## src/rtl/keypad_debouncer_if.sv

```systemverilog
// Signal bundle between the raw 10-key digit pad and its debounced outputs.
interface keypad_debouncer_if;
  logic [9:0] key_raw;
  logic [9:0] A;
  logic [3:0] key_code;
  logic       key_pulse;
  logic       key_err;

  modport master (output key_raw, input A, key_code, key_pulse, key_err);
  modport slave  (input key_raw, output A, key_code, key_pulse, key_err);
endinterface

```

## src/rtl/keypad_debouncer.sv

```systemverilog
// Debounces the 10-key digit pad into a clean one-hot level, binary code and acceptance strobe.
// Optional auto-repeat of the strobe while a key is held: define KEYPAD_REPEAT_EN.
module keypad_debouncer #(
  parameter int DEBOUNCE_CYCLES = 4,
  parameter int REPEAT_CYCLES   = 16
) (
  input  logic              clk,
  input  logic              rst,
  keypad_debouncer_if.slave kp
);

  localparam int CW = $clog2(DEBOUNCE_CYCLES + 1);
  localparam logic [CW-1:0] CNT_LAST = CW'(DEBOUNCE_CYCLES - 1);

  typedef enum logic [1:0] {IDLE, PRESS_DB, HELD, REL_DB} state_t;

  state_t        state, state_next;
  logic [9:0]    sync_1, s;
  logic [9:0]    cand, cand_next;
  logic [CW-1:0] cnt, cnt_next;
  logic [9:0]    a_q, a_next;
  logic [3:0]    code_q, code_next;
  logic          pulse_q, pulse_next;
  logic          err_q;
  logic          s_zero, s_onehot, s_multi, s_match, cnt_done;
  logic          rep_fire;

  function automatic logic [3:0] index_of(input logic [9:0] v);
    logic [3:0] idx;
    idx = 4'hF;
    for (int i = 0; i < 10; i++) begin
      if (v[i]) idx = 4'(i);
    end
    return idx;
  endfunction

  // Clearing the lowest set bit leaves something only when two or more keys are down.
  assign s_zero   = (s == 10'd0);
  assign s_multi  = ((s & (s - 10'd1)) != 10'd0);
  assign s_onehot = !s_zero && !s_multi;
  assign s_match  = (s == cand);
  assign cnt_done = (cnt == CNT_LAST);

  always_ff @(posedge clk) begin
    if (rst) begin
      sync_1  <= '0;
      s       <= '0;
      state   <= IDLE;
      cand    <= '0;
      cnt     <= '0;
      a_q     <= '0;
      code_q  <= 4'hF;
      pulse_q <= 1'b0;
      err_q   <= 1'b0;
    end else begin
      sync_1  <= kp.key_raw;
      s       <= sync_1;
      state   <= state_next;
      cand    <= cand_next;
      cnt     <= cnt_next;
      a_q     <= a_next;
      code_q  <= code_next;
      pulse_q <= pulse_next;
      err_q   <= s_multi;
    end
  end

  always_comb begin
    state_next = state;
    cand_next  = cand;
    cnt_next   = cnt;
    unique case (state)
      IDLE: begin
        if (s_onehot) begin
          cand_next  = s;
          cnt_next   = '0;
          state_next = PRESS_DB;
        end
      end
      PRESS_DB: begin
        if (s_match) begin
          cnt_next = cnt + 1'b1;
          if (cnt_done) state_next = HELD;
        end else begin
          state_next = IDLE;
        end
      end
      HELD: begin
        if (s_zero) begin
          cnt_next   = '0;
          state_next = REL_DB;
        end
      end
      REL_DB: begin
        if (s_zero) begin
          cnt_next = cnt + 1'b1;
          if (cnt_done) state_next = IDLE;
        end else begin
          state_next = HELD;
        end
      end
      default: state_next = IDLE;
    endcase
  end

  // Outputs only move on a completed press or release window, so A is never anything but zero or cand.
  always_comb begin
    a_next     = a_q;
    code_next  = code_q;
    pulse_next = rep_fire;
    if (state == PRESS_DB && s_match && cnt_done) begin
      a_next     = cand;
      code_next  = index_of(cand);
      pulse_next = 1'b1;
    end
    if (state == REL_DB && s_zero && cnt_done) begin
      a_next    = '0;
      code_next = 4'hF;
    end
  end

`ifdef KEYPAD_REPEAT_EN
  localparam int RW = $clog2(REPEAT_CYCLES + 1);
  localparam logic [RW-1:0] REP_LAST = RW'(REPEAT_CYCLES - 1);

  logic [RW-1:0] rep_cnt, rep_next;

  assign rep_fire = (state == HELD) && s_match && (rep_cnt == REP_LAST);

  // Restart the period on every entry to HELD; hold the count while extra keys disturb s.
  always_comb begin
    rep_next = rep_cnt;
    if ((state == PRESS_DB || state == REL_DB) && state_next == HELD) begin
      rep_next = '0;
    end else if (state == HELD && s_match) begin
      rep_next = rep_fire ? '0 : rep_cnt + 1'b1;
    end
  end

  always_ff @(posedge clk) begin
    if (rst) rep_cnt <= '0;
    else     rep_cnt <= rep_next;
  end
`else
  assign rep_fire = 1'b0;
`endif

  assign kp.A         = a_q;
  assign kp.key_code  = code_q;
  assign kp.key_pulse = pulse_q;
  assign kp.key_err   = err_q;

endmodule

```

## src/flat_wrapper.sv

```systemverilog
// flat-port wrapper written by rule: the top's interface ports become plain ports
module keypad_debouncer_flat 
#(
  parameter int DEBOUNCE_CYCLES = 4,
  parameter int REPEAT_CYCLES   = 16
)
  (clk, rst, kp_key_raw, kp_A, kp_key_code, kp_key_pulse, kp_key_err);
  keypad_debouncer_if kp_i ();
  input  logic clk;
  input  logic rst;
  input wire logic [$bits(kp_i.key_raw)-1:0] kp_key_raw;
  output wire logic [$bits(kp_i.A)-1:0] kp_A;
  output wire logic [$bits(kp_i.key_code)-1:0] kp_key_code;
  output wire logic [$bits(kp_i.key_pulse)-1:0] kp_key_pulse;
  output wire logic [$bits(kp_i.key_err)-1:0] kp_key_err;
  assign kp_i.key_raw = kp_key_raw;
  assign kp_A = kp_i.A;
  assign kp_key_code = kp_i.key_code;
  assign kp_key_pulse = kp_i.key_pulse;
  assign kp_key_err = kp_i.key_err;
  keypad_debouncer #(.DEBOUNCE_CYCLES(DEBOUNCE_CYCLES), .REPEAT_CYCLES(REPEAT_CYCLES)) u_core (.clk(clk), .rst(rst), .kp(kp_i));
endmodule
```

## config.mk

```make
export PLATFORM = asap7
export DESIGN_NAME = keypad_debouncer_flat
export DESIGN_NICKNAME = d
export VERILOG_FILES = /design/src/rtl/keypad_debouncer_if.sv /design/src/rtl/keypad_debouncer.sv /design/src/flat_wrapper.sv
export SDC_FILE = /design/constraint.sdc
export NUM_CORES = 1
export LEC_CHECK = 0
export BUFFER_PORTS_ARGS = -buffer_cell BUFx4_ASAP7_75t_R
export CAP_MARGIN = 20
export CORE_ASPECT_RATIO = 1.2
export CORE_MARGIN = 1.5
export CORE_UTILIZATION = 45
export CORNER = BC
export CTS_CLUSTER_SIZE = 28
export DETAILED_ROUTE_END_ITERATION = 10
export GPL_TIMING_DRIVEN = 1
export PLACE_DENSITY = 0.66
export SLEW_MARGIN = 5
export SYNTH_ARGS = -nofsm -noshare
export SYNTH_HDL_FRONTEND = slang
export SYNTH_SLANG_ARGS = --single-unit
```

## constraint.sdc

```tcl
# times in ps, capacitances in fF
create_clock -name clk -period 280 [get_ports clk]
set_input_delay 70 -clock clk [delete_from_list [all_inputs] [get_ports clk]]
set_output_delay 70 -clock clk [all_outputs]
set_load 5 [all_outputs]
```

## asap7_excerpts/config.mk

```make
# Excerpt of asap7/config.mk
# A value set with ?= is a default, which the design's own settings replace.
export DONT_USE_CELLS          = *x1p*_ASAP7* *xp*_ASAP7*
export DONT_USE_CELLS          += SDF* ICG*
export IO_PLACER_H             ?= M4
export IO_PLACER_V             ?= M5
export PLACE_DENSITY ?= 0.60
export MIN_ROUTING_LAYER       ?= M2
export MIN_CLK_ROUTING_LAYER   ?= M4
export MAX_ROUTING_LAYER       ?= M7
```

## asap7_excerpts/tech.lef

```lef
# Excerpt of asap7/lef/asap7_tech_1x_201209.lef
LAYER M2
  TYPE ROUTING ;
  DIRECTION HORIZONTAL ;
  WIDTH 0.018 ;
  PITCH 0.045 0.036 ;
END M2
LAYER M3
  TYPE ROUTING ;
  DIRECTION VERTICAL ;
  PITCH 0.036 ;
  WIDTH 0.018 ;
END M3
LAYER M4
  TYPE ROUTING ;
  DIRECTION HORIZONTAL ;
  PITCH 0.048 ;
  WIDTH 0.024 ;
END M4
LAYER M5
  TYPE ROUTING ;
  DIRECTION VERTICAL ;
  PITCH 0.048 ;
  WIDTH 0.024 ;
END M5
LAYER M6
  TYPE ROUTING ;
  DIRECTION HORIZONTAL ;
  PITCH 0.064 ;
  WIDTH 0.032 ;
END M6
LAYER M7
  TYPE ROUTING ;
  DIRECTION VERTICAL ;
  PITCH 0.064 ;
  WIDTH 0.032 ;
  TYPE ROUTING ;
  DIRECTION VERTICAL ;
END M7
# Excerpt of asap7/lef/asap7sc7p5t_28_R_1x_220121a.lef
SITE asap7sc7p5t
  CLASS CORE ;
  SIZE 0.054 BY 0.270 ;
END asap7sc7p5t
```

## asap7_excerpts/setRC.tcl

```tcl
# Excerpt of asap7/setRC.tcl
# Resistance in kohm and capacitance in fF, per um of wire. Final timing uses extracted values instead.
set_layer_rc -layer M2 -resistance 4.62311E-02 -capacitance 1.84542E-01
set_layer_rc -layer M3 -resistance 3.63251E-02 -capacitance 1.53955E-01
set_layer_rc -layer M4 -resistance 2.03083E-02 -capacitance 1.89434E-01
set_layer_rc -layer M5 -resistance 1.93005E-02 -capacitance 1.71593E-01
set_layer_rc -layer M6 -resistance 1.18619E-02 -capacitance 1.76146E-01
set_layer_rc -layer M7 -resistance 1.25311E-02 -capacitance 1.47030E-01
set_wire_rc -signal -resistance 3.23151E-02 -capacitance 1.73323E-01
set_wire_rc -clock -resistance 5.13971E-02 -capacitance 1.44549E-01
```

## asap7_excerpts/cells.lib

```liberty
/* Parts of the Liberty data used for synthesis and timing (excerpt, values as in the source). It
   holds, for a selection of cell families, the type with the most total area after synthesis (run
   1). Some cells of the worst setup path after synthesis (run 1) are included. Delay tables are
   given for some arcs of that path, cut to the rows and columns near its slews and loads. Where
   several tables fit an arc's edges, the slowest sets its delay; tables that set no delay on this
   path are left out. Further tables are examples, with their first few index points only. Units and
   nominal conditions, the same in each file, are given once. Other cells, attributes and tables are
   omitted. */
/* asap7/lib/NLDM/asap7sc7p5t_AO_RVT_FF_nldm_211120.lib.gz */
library (asap7sc7p5t_AO_RVT_FF_nldm_211120) {
  delay_model : table_lookup;
  capacitive_load_unit (1,ff);
  leakage_power_unit : "1pW";
  time_unit : "1ps";
  voltage_unit : "1V";
  nom_temperature : 0;
  nom_voltage : 0.77;
  operating_conditions (PVT_0P77V_0C) {
    process : 1;
    temperature : 0;
    voltage : 0.77;
  }
  cell (AO21x1_ASAP7_75t_R) {
    area : 0.08748;
    leakage_power () {
      value : 82.0151;
    }
    pin (Y) {
      direction : output;
      function : "(A1 * A2) + (B)";
    }
    pin (A1) {
      direction : input;
      capacitance : 0.620008;
    }
    pin (A2) {
      direction : input;
      capacitance : 0.634173;
    }
    pin (B) {
      direction : input;
      capacitance : 0.634463;
    }
  }
}
/* asap7/lib/NLDM/asap7sc7p5t_OA_RVT_FF_nldm_211120.lib.gz */
library (asap7sc7p5t_OA_RVT_FF_nldm_211120) {
  lu_table_template (delay_template_7x7_x1) {
    variable_1 : input_net_transition;
    variable_2 : total_output_net_capacitance;
  }
  cell (OA211x2_ASAP7_75t_R) {
    area : 0.11664;
    leakage_power () {
      value : 109.87;
    }
    pin (Y) {
      direction : output;
      function : "(A1 * B * C) + (A2 * B * C)";
      timing () {
        related_pin : "B";
        timing_sense : positive_unate;
        timing_type : combinational;
        when : "(A1 * A2 * C)";
        cell_fall (delay_template_7x7_x1) {
          index_1 ("5, 10, 20");
          index_2 ("1.44, 2.88, 5.76");
          values ( \
            "25.5709, 28.4498, 33.0229", \
            "27.1545, 30.0301, 34.6137", \
            "30.2822, 33.1619, 37.7473" \
          );
        }
      }
    }
    pin (A1) {
      direction : input;
      capacitance : 0.541166;
    }
    pin (A2) {
      direction : input;
      capacitance : 0.570419;
    }
    pin (B) {
      direction : input;
      capacitance : 0.437017;
    }
    pin (C) {
      direction : input;
      capacitance : 0.447261;
    }
  }
}
/* asap7/lib/NLDM/asap7sc7p5t_SIMPLE_RVT_FF_nldm_211120.lib.gz */
library (asap7sc7p5t_SIMPLE_RVT_FF_nldm_250407) {
  lu_table_template (delay_template_7x7) {
    variable_1 : input_net_transition;
    variable_2 : total_output_net_capacitance;
  }
  cell (AND4x2_ASAP7_75t_R) {
    area : 0.11664;
    pin (Y) {
      direction : output;
      function : "(A * B * C * D)";
      timing () {
        related_pin : "B";
        timing_sense : positive_unate;
        timing_type : combinational;
        cell_rise (delay_template_7x7) {
          index_1 ("10, 20, 40");
          index_2 ("1.44, 2.88");
          values ( \
            "26.0284, 29.3006", \
            "28.0405, 31.3066", \
            "31.7898, 35.1173" \
          );
        }
      }
    }
    pin (A) {
      direction : input;
      capacitance : 0.656848;
    }
    pin (B) {
      direction : input;
      capacitance : 0.613642;
    }
    pin (C) {
      direction : input;
      capacitance : 0.611367;
    }
    pin (D) {
      direction : input;
      capacitance : 0.629098;
    }
  }
  cell (NAND2x1_ASAP7_75t_R) {
    area : 0.08748;
    cell_leakage_power : 73.0228;
    leakage_power () {
      value : 73.0228;
    }
    pin (Y) {
      direction : output;
      function : "(!A) + (!B)";
      timing () {
        related_pin : "B";
        timing_sense : negative_unate;
        timing_type : combinational;
        cell_fall (delay_template_7x7) {
          index_1 ("5, 10");
          index_2 ("0.72, 1.44, 2.88");
          values ( \
            "5.07962, 6.60964, 9.56679", \
            "6.2146, 8.04685, 11.0664" \
          );
        }
      }
    }
    pin (A) {
      direction : input;
      capacitance : 1.07898;
    }
    pin (B) {
      direction : input;
      capacitance : 1.08055;
    }
  }
  cell (XNOR2x1_ASAP7_75t_R) {
    area : 0.17496;
    pin (Y) {
      direction : output;
      function : "(A * B) + (!A * !B)";
      timing () {
        related_pin : "A";
        timing_sense : positive_unate;
        timing_type : combinational;
        when : "B";
        cell_rise (delay_template_7x7) {
          index_1 ("20, 40");
          index_2 ("0.72, 1.44, 2.88");
          values ( \
            "18.3108, 19.7479, 22.2074", \
            "22.0157, 23.4673, 25.9802" \
          );
        }
      }
    }
    pin (A) {
      direction : input;
      capacitance : 1.68122;
    }
    pin (B) {
      direction : input;
      capacitance : 1.69924;
    }
  }
  cell (XNOR2x2_ASAP7_75t_R) {
    area : 0.16038;
    cell_leakage_power : 154.365;
    leakage_power () {
      value : 154.365;
    }
    pin (Y) {
      direction : output;
      function : "(A * B) + (!A * !B)";
    }
    pin (A) {
      direction : input;
      capacitance : 1.08224;
    }
    pin (B) {
      direction : input;
      capacitance : 1.01434;
    }
  }
}
/* asap7/lib/NLDM/asap7sc7p5t_SEQ_RVT_FF_nldm_220123.lib */
library (asap7sc7p5t_SEQ_RVT_FF_nldm_220123) {
  lu_table_template (delay_template_7x7) {
    variable_1 : input_net_transition;
    variable_2 : total_output_net_capacitance;
  }
  power_lut_template (passive_power_template_7x1) {
    variable_1 : input_transition_time;
  }
  cell (DFFHQNx1_ASAP7_75t_R) {
    area : 0.2916;
    leakage_power () {
      value : 150.698;
    }
    pin (QN) {
      direction : output;
      function : "IQN";
      timing () {
        related_pin : "CLK";
        timing_sense : non_unate;
        timing_type : rising_edge;
        cell_rise (delay_template_7x7) {
          index_1 ("5, 10");
          index_2 ("1.44, 2.88, 5.76, 11.52");
          values ( \
            "37.0862, 42.5329, 51.6495, 67.6078", \
            "38.6193, 44.0722, 53.2093, 69.1807" \
          );
        }
      }
    }
    pin (CLK) {
      direction : input;
      capacitance : 0.52201;
      internal_power () {
        when : "(!D * !QN)";
        fall_power (passive_power_template_7x1) {
          index_1 ("5, 10, 20");
          values ( \
            "0.729938, 0.724046, 0.718802" \
          );
        }
      }
    }
    pin (D) {
      direction : input;
      capacitance : 0.62135;
    }
    ff (IQN,IQNN) {
      clocked_on : "CLK";
      next_state : "!D";
    }
  }
}
```

---- The excerpt's cells in the synthesized netlist (run 1) ----
cells by type
  cell                           count  total area (sq um)
  DFFHQNx1                       51     14.872
  OA211x2                        23     2.683
  AO21x1                         22     1.925
  NAND2x1                        18     1.575
  XNOR2x2                        9      1.443
  XNOR2x1                        1      0.175
  AND4x2                         1      0.117
  types not in the excerpt (21)  114    9.783
  total                          239    32.572

---- Cell delays on the worst setup path before layout (run 1) ----
Ideal clock, no wire load.
launch
  kind .................................... flip-flop to flip-flop
  clock arrival at the launching flip-flop .. 0.0 ps
arc by arc
  cell      pins     edge in and out  input transition (ps)  fanout  output load (fF)  arc delay (ps)  output arrival (ps)
  DFFHQNx1  CLK->QN  rise->rise       0.0                    5       3.77              43.8            43.8
  AND4x2    B->Y     rise->rise       30.9                   3       2.62              32.8            76.6
  AND5x2    E->Y     rise->rise       16.0                   6       4.57              35.6            112.2
  XNOR2x1   A->Y     rise->rise       21.7                   3       2.51              21.9            134.1
  AND3x1    B->Y     rise->rise       23.0                   1       1.33              22.2            156.3
  BUFx6f    A->Y     rise->rise       13.0                   9       11.23             18.0            174.3
  BUFx12f   A->Y     rise->rise       14.7                   10      6.21              14.6            188.9
  NAND2x1   B->Y     rise->fall       7.5                    1       0.43              5.0             193.8
  OA211x2   B->Y     fall->fall       8.7                    1       0.62              25.1            218.9
at the end point
  data arrival time ....................... 218.9 ps
  data required time ...................... 269.9 ps
  path slack .............................. 51.0 ps

==> flow_summary.rst, run 1 <==
.. list-table::
   :header-rows: 1

   * - Metric
     - Value
   * - Post-synthesis cell count
     - 239
   * - First-pass GRT wire length
     - 790 um
   * - Fin. max-slew vios
     - 0
   * - N_diodes
     - 0
   * - Register area share after synthesis
     - 45.7%
   * - Power density relative to cell area
     - 15400 mW/mm2
   * - Final estimated routing congestion in global placement
     - 0.541
   * - Core area
     - 70.9 um2
   * - CTS H-tree lvls
     - 2
   * - Floorplan die area
     - 133 um2
   * - Critical Setup Path Class
     - register to register
   * - Synth top cells by count
     - DFFHQNx1_ASAP7_75t_R (51), INVx1_ASAP7_75t_R (32), OA211x2_ASAP7_75t_R (23), AO21x1_ASAP7_75t_R (22), NAND2x1_ASAP7_75t_R (18)
   * - Leading cell type by number of instances after synthesis
     - DFFHQNx1_ASAP7_75t_R
   * - I/O pin total
     - 28
   * - Total wirelength of the detailed-routed design
     - 480 um
   * - Setup-failing EPs final
     - 0
   * - Fraction of post-synthesis cell area in the top cell type by area
     - 45.7%
   * - Result of the run
     - finished, final reports clean
   * - Reg2Reg Depth
     - 7
   * - Hold-fix buffer count after cts
     - 0
   * - Unique cell type count in the Yosys netlist
     - 28
   * - Start point of the critical path
     - u_core.s[1]
   * - Max FO, Critical Path
     - 18
   * - Synthesis Warnings
     - 1
   * - Buffers on Ports
     - 27
   * - Ratio of cells with drive above 1 in the final layout
     - 35.7%
   * - Data arrival at the endpoint of the critical path
     - 270 ps
   * - Number of global-route vias before repair
     - 1814
   * - Starting DRT DRC Count
     - 31
   * - Syn Nets
     - 251
   * - Critical-path top delay cell
     - DFFHQNx1_ASAP7_75t_R
   * - Post-CTS Repair Setup Buffers
     - 0
   * - Clock network latency to the later pin of the worst-skew pair
     - 41 ps
   * - Proportion of register bits with asynchronous set or reset after synthesis
     - 0%
   * - Crit path required time
     - 321 ps
   * - Final period util
     - 82.0%
   * - Final core utilization
     - 52.3%
   * - Most instantiated flip-flop cell in the synthesis netlist
     - DFFHQNx1_ASAP7_75t_R
   * - Global routing M4 resource utilization
     - 1.96%
   * - GRT Residual Overflow
     - 0
   * - Top post-synthesis cells by area
     - DFFHQNx1_ASAP7_75t_R (46%), OA211x2_ASAP7_75t_R (8.2%), AO21x1_ASAP7_75t_R (5.9%)
   * - Worst reg-to-reg setup slack
     - 50 ps
   * - Combined buffer and inverter count along the critical path
     - 1
   * - Actual slew at the worst max-slew pin
     - 100 ps
   * - Summed negative setup slack over all endpoints
     - 0 ps
   * - Achievable clock frequency
     - 4.35 GHz
   * - Most crowded layer after global routing
     - M3
   * - Final HPWL from detailed placement
     - 380 um
   * - Post-layout minimum cycle time
     - 230 ps
   * - TritonCTS clock tree
     - done
   * - Synth-to-layout area growth
     - 13.8%
   * - All-Layer GR Usage
     - 4.65%
   * - Area leader, netlist
     - DFFHQNx1_ASAP7_75t_R
   * - Total number of placement rows
     - 34
   * - Worst clock skew
     - 3.52 ps
   * - Ordered list of cells on the worst path
     - AND4x2 -> AND5x2 -> XNOR2x1 -> AND3x1 -> BUFx3 -> NAND2x1 -> OA211x2
   * - Worst min path class
     - register to register
   * - Total number of vias
     - 1934
   * - Horiz. Die Dim
     - 10.8 um
   * - Post-DR vias/cell
     - 5.79
   * - Flops & latches, synth
     - 51
   * - Delay contributed by the slowest stage of the critical path
     - 53 ps
   * - Number of max-cap violations
     - 0
   * - Clock slew seen by the registers of the worst setup and hold paths
     - 30 ps
   * - Capture instance of the worst register-to-register path
     - u_core.cand[4]
   * - Pre-Repair DR Iteration Count
     - 2
   * - Start of the worst register-to-register path
     - u_core.s[1]
   * - Kind of cell adding the most delay to the critical path
     - simple AND/OR/NAND/NOR gates
   * - Pin count of the biggest net entering global routing
     - 24
   * - Destination of the critical timing path
     - u_core.cand[4]
   * - Remaining antenna violation count after routing
     - 0
   * - Die boundary height
     - 12.3 um
   * - Syn_area_per_cell
     - 0.136 um2
   * - CTS-repair resized insts
     - 0
   * - Placed cell count
     - 327
   * - Total Power Consumption
     - 573 uW
   * - Stages on the worst setup path
     - 7
   * - Setup repair after global routing missed its margin
     - no
   * - Static Leakage
     - 24.2 nW
   * - Cts bufs inserted
     - 5
   * - Root buf cell
     - BUFx2_ASAP7_75t_R
   * - Final layout net count
     - 278
   * - Worst hold slack
     - 34.2 ps
   * - Total standard cell area after synthesis
     - 32.6 um2
   * - Maximum buffer depth of the clock tree
     - 2
   * - Finished Layout Cells
     - 334
   * - Number of failing hold endpoints at the final stage
     - 0
   * - DR DRC count
     - 0
   * - Total number of clock tree sinks
     - 51
   * - Initial core utilization
     - 45.9%
   * - Critical Path Start Type
     - register
   * - Routed wirelength normalized by instance count
     - 1.44 um
   * - Routing usage on M3
     - 9.95%
   * - Largest voltage drop on the vdd net
     - 3180 uV
   * - Worst-case headroom to the max-slew limit
     - 68.6%
   * - CP endpoint kind
     - register
   * - M2 usage in global routing
     - 9.11%
## registers in the layout, indices dropped and copies added (netlist names)
| name | cells |
|---|---|
| u_core.cand | 10 |
| u_core.cnt | 3 |
| u_core.kp.A | 10 |
| u_core.kp.key_code | 4 |
| u_core.kp.key_err | 1 |
| u_core.kp.key_pulse | 1 |
| u_core.s | 10 |
| u_core.state | 2 |
| u_core.sync_1 | 10 |
## cells in the final DEF (no fill, tap or decap), types with 2 or more instances in the layout
cell type	count
NAND2x1_ASAP7_75t_R	18
AOI21x1_ASAP7_75t_R	6
OA22x2_ASAP7_75t_R	3
XNOR2x2_ASAP7_75t_R	9
AO32x1_ASAP7_75t_R	2
AND2x2_ASAP7_75t_R	16
INVx1_ASAP7_75t_R	32
AND3x1_ASAP7_75t_R	10
AO21x1_ASAP7_75t_R	22
NOR2x1_ASAP7_75t_R	16
BUFx2_ASAP7_75t_R	6
DFFHQNx1_ASAP7_75t_R	51
OR3x1_ASAP7_75t_R	4
BUFx3_ASAP7_75t_R	2
BUFx4_ASAP7_75t_R	27
AND4x1_ASAP7_75t_R	4
OA21x2_ASAP7_75t_R	4
OA211x2_ASAP7_75t_R	23
## routing by layer
metal | vias up | wire [um]
M7 | - | 0
M6 | 0 | 0
M5 | 0 | 12
M4 | 12 | 27
M3 | 51 | 242
M2 | 1017 | 196
M1 | 854 | -
## kinds of logic after synthesis
group | count (synthesis) | synth area share [%]
and+or+nand+nor | 74 | 21.3
AOI/OAI and AO/OA | 62 | 20.5
DFF | 51 | 45.7
buffers and inverters | 41 | 7.12
xor gates and xnor gates | 10 | 4.97
adders and majority gates | 1 | 0.403
## area by class of cell
cell class                      instances  area, um2
Clock buffer                            6      0.437
Clock inverter                          1     0.0729
Fill cell                             349       33.8
Inverter                               32       1.40
Multi-Input combinational cell        147       15.4
Sequential cell                        51       14.9
Tap cell                               68       1.98
Timing Repair Buffer                   29       2.93
## report_power, final
| group | internal [mW] | switching (mW) |
|---|---|---|
| clock | 0.0310 | 0.0811 |
| combinational | 0.0754 | 0.0669 |
| sequential | 0.297 | 0.0212 |
| total | 0.403 | 0.169 |
## worst min path at each step
| stage | from | end | slack [ps] | cells after the start |
|---|---|---|---|---|
| 3_3_place_gp | u_core.sync_1[4] | u_core.s[4] | 33 | 1 |
| 3_5_place_dp | u_core.sync_1[5] | u_core.s[5] | 33 | 1 |
| 2_1_floorplan | u_core.sync_1[5] | u_core.s[5] | 33 | 1 |
| 5_1_grt | u_core.sync_1[0] | u_core.s[0] | 36 | 1 |
| 6_report | u_core.sync_1[5] | u_core.s[5] | 34 | 1 |
| 4_1_cts | u_core.sync_1[8] | u_core.s[8] | 34 | 1 |
## metrics by stage
| step | instance area, um2 | setup WS [ps] |
|---|---|---|
| floorplan | 32.6 | 51.0 |
| CTS | 37.1 | 52.5 |
| global placement | 36.6 | 50.0 |
| global route | 37.1 | 45.1 |
| detailed placement | 36.6 | 48.1 |
| finish | 37.1 | 50.4 |
No activity file was read; power rests on OpenSTA's default activity.
==> run 2: changes to the inputs <==
Clock period 280 ps to 226 ps, I/O delays scaled along.
==> run 2 against run 1 <==
Net effect:
- clock power rose by 120%
- total power increased by 45%
- global-route usage increased by 0.25 points
- die area unchanged
- critical path type unchanged
- setup slack worse by 42 ps
- sequential share of layout area down 2.2 points
- non-clock buffer count grew 14
- combinational power increased by 40%
- via count increased by 3.5%
==> flow_summary.rst, run 2 (same netlist as run 1, synthesis figures left out) <==
.. list-table::
   :header-rows: 1

   * - Metric
     - Value
   * - Setup repair after global routing missed its margin
     - no
   * - Horiz. Die Dim
     - 10.8 um (unchanged)
   * - Start of the worst register-to-register path
     - u_core.s[3]
   * - CTS-repair resized insts
     - 0 (unchanged)
   * - Pre-Repair DR Iteration Count
     - 3 (+1)
   * - Data arrival at the endpoint of the critical path
     - 250 ps (-20 ps)
   * - Setup WS pre-CTS
     - 11.0 ps (-37.1 ps)
   * - Capture instance of the worst register-to-register path
     - u_core.state[1]
   * - Worst reg-to-reg setup slack
     - 8 ps (-42 ps)
   * - Reg2Reg Depth
     - 8 (+1)
   * - Critical-path top delay cell
     - DFFHQNx1_ASAP7_75t_R
   * - Filler cell count
     - 377 (+8.0%)
   * - DR DRC count
     - 0 (unchanged)
   * - Hold-fix buffer count after cts
     - 0 (unchanged)
   * - Power density relative to cell area
     - 21200 mW/mm2 (+37%)
   * - Number of failing hold endpoints at the final stage
     - 0 (unchanged)
   * - Worst hold slack
     - 26.6 ps (-7.63 ps)
   * - Floorplan die area
     - 133 um2 (unchanged)
   * - Worst min path class
     - primary input to register
   * - Remaining antenna violation count after routing
     - 0 (unchanged)
   * - Result of the run
     - finished, final reports clean
   * - Delay contributed by the slowest stage of the critical path
     - 48 ps (-5 ps)
   * - Endpoint of the worst hold path
     - u_core.sync_1[9]
   * - Ratio of cells with drive above 1 in the final layout
     - 39.1% (+3.4 points)
   * - Post-DR vias/cell
     - 5.74 (-0.93%)
   * - Pin count of the biggest net entering global routing
     - 19 (-21%)
   * - Number of global-route vias before repair
     - 1951 (+7.6%)
   * - Fin. max-slew vios
     - 0 (unchanged)
   * - Worst clock skew
     - 5.56 ps (+2.04 ps)
   * - Achievable clock frequency
     - 4.59 GHz (+5.4%)
   * - Clock slew seen by the registers of the worst setup and hold paths
     - 36 ps (+6 ps)
   * - N_diodes
     - 0 (unchanged)
   * - Actual slew at the worst max-slew pin
     - 79.9 ps (-20.6 ps)
   * - Final period util
     - 96.4% (+14 points)
   * - Setup-failing EPs final
     - 0 (unchanged)
   * - Final estimated routing congestion in global placement
     - 0.551 (+1.9%)
   * - Die boundary height
     - 12.3 um (unchanged)
   * - Critical Setup Path Class
     - register to register
   * - Number of max-cap violations
     - 0 (unchanged)
   * - Total number of placement rows
     - 34 (unchanged)
   * - Worst-case headroom to the max-slew limit
     - 75.0% (+6.4 points)
   * - Synth-to-layout area growth
     - 20.5%
   * - Root buf cell
     - BUFx2_ASAP7_75t_R
   * - Maximum buffer depth of the clock tree
     - 2 (unchanged)
   * - TritonCTS clock tree
     - done
   * - Clock network latency to the later pin of the worst-skew pair
     - 45 ps (+4 ps)
   * - Most frequent cells in the layout
     - DFFHQNx1_ASAP7_75t_R (51), INVx1_ASAP7_75t_R (32), BUFx4_ASAP7_75t_R (27)
   * - Ordered list of cells on the worst path
     - BUFx3 -> XNOR2x2 -> AND3x1 -> AND5x1 -> AOI21x1 -> OA21x2 -> AO21x1 -> AOI21x1
   * - Final HPWL from detailed placement
     - 409 um (+7.5%)
   * - Initial core utilization
     - 45.9% (unchanged)
   * - Crit path required time
     - 258 ps (-62 ps)
   * - Hold Path Origin
     - kp_key_raw[9]
   * - Buffers on Ports
     - 27 (unchanged)
   * - Critical Path Start Type
     - register
   * - Total wirelength of the detailed-routed design
     - 504 um (+5.0%)
   * - Max FO, Critical Path
     - 6 (-12)
   * - Post-CTS Repair Setup Buffers
     - 0 (unchanged)
   * - Total Power Consumption
     - 833 uW (+45%)
   * - Post-layout minimum cycle time
     - 218 ps (-11.8 ps)
   * - Final setup margin
     - 8.11 ps (-42.2 ps)
   * - I/O pin total
     - 28 (unchanged)
   * - First-pass GRT wire length
     - 832 um (+5.3%)
   * - GRT Residual Overflow
     - 0 (unchanged)
   * - Min-Delay Path Depth
     - 2 (+1)
   * - All-Layer GR Usage
     - 4.90% (+0.25 points)
   * - Total number of vias
     - 2002 (+3.5%)
   * - Summed negative setup slack over all endpoints
     - 0 ps (unchanged)
   * - Starting DRT DRC Count
     - 51 (+65%)
   * - Core area
     - 70.9 um2 (unchanged)
   * - Most frequent standard cell in the layout excluding fill and tap cells
     - DFFHQNx1_ASAP7_75t_R
   * - CTS H-tree lvls
     - 2 (unchanged)
   * - Routed wirelength normalized by instance count
     - 1.44 um (+0.49%)
   * - Cts bufs inserted
     - 5 (unchanged)
   * - Total number of clock tree sinks
     - 51 (unchanged)
   * - Largest voltage drop on the vdd net
     - 4950 uV (+56%)
   * - Cell seen most often among critical-path stages
     - AOI21x1_ASAP7_75t_R
   * - Final layout net count
     - 292 (+5.0%)
   * - CP endpoint kind
     - register
   * - Static Leakage
     - 26.5 nW (+9.4%)
## run 2: routing by layer
layer	vias up	GRT usage (%)	wire, um
M2	1051	9.82	200
M5	0	1.29	7
M3	59	10.6	265
M1	882	-	-
M6	0	0	0
M7	-	0	0
M4	10	1.92	31
## run 2: area by class of cell
class	instances	area, um2	area share, %
Clock buffer	7	1.04	2.64
Multi-Input combinational cell	147	15.4	39.2
Clock inverter	1	0.350	0.892
Tap cell	68	1.98	5.05
Sequential cell	51	14.9	37.9
Inverter	32	1.40	3.57
Timing Repair Buffer	43	4.21	10.7
## run 2: worst max-delay path by stage
stage,startpoint,to,slack (ps),depth (start not counted)
6_report,u_core.s[3],u_core.state[1],8,8
3_3_place_gp,u_core.s[3],u_core.state[0],13,8
5_1_grt,u_core.s[3],u_core.state[1],0.7,8
2_1_floorplan,u_core.s[1],u_core.cand[8],3,8
4_1_cts,u_core.s[3],u_core.state[1],6,8
3_5_place_dp,u_core.s[0],u_core.cand[4],11,7
## run 2: critical path, delay by kind of cell, from the launching register on
kind,cells,cell delay (ps)
AOI/OAI and AO/OA,4,69
xor gates and xnor gates,1,21
buffers and inverters,1,18
DFF,1,48
and+or+nand+nor,2,50
## run 2: through the flow
step | instances | utilization, % | cell area (um2)
4_1_cts | 349 | 55.3 | 39.2
3_3_place_gp | 341 | 53.4 | 37.8
5_1_grt | 349 | 55.3 | 39.2
6_report | 349 | 55.3 | 39.2
3_5_place_dp | 341 | 53.4 | 37.8
2_1_floorplan | 239 | - | 32.6
## run 2: power breakdown
group / total (mW) / leakage, nW / switching (mW) / internal (mW)
Combinational: 0.199 / 17.3 / 0.0933 / 0.106
Sequential: 0.388 / 8.13 / 0.0199 / 0.368
Clock: 0.245 / 1.02 / 0.119 / 0.126
Total: 0.833 / 26.5 / 0.232 / 0.600
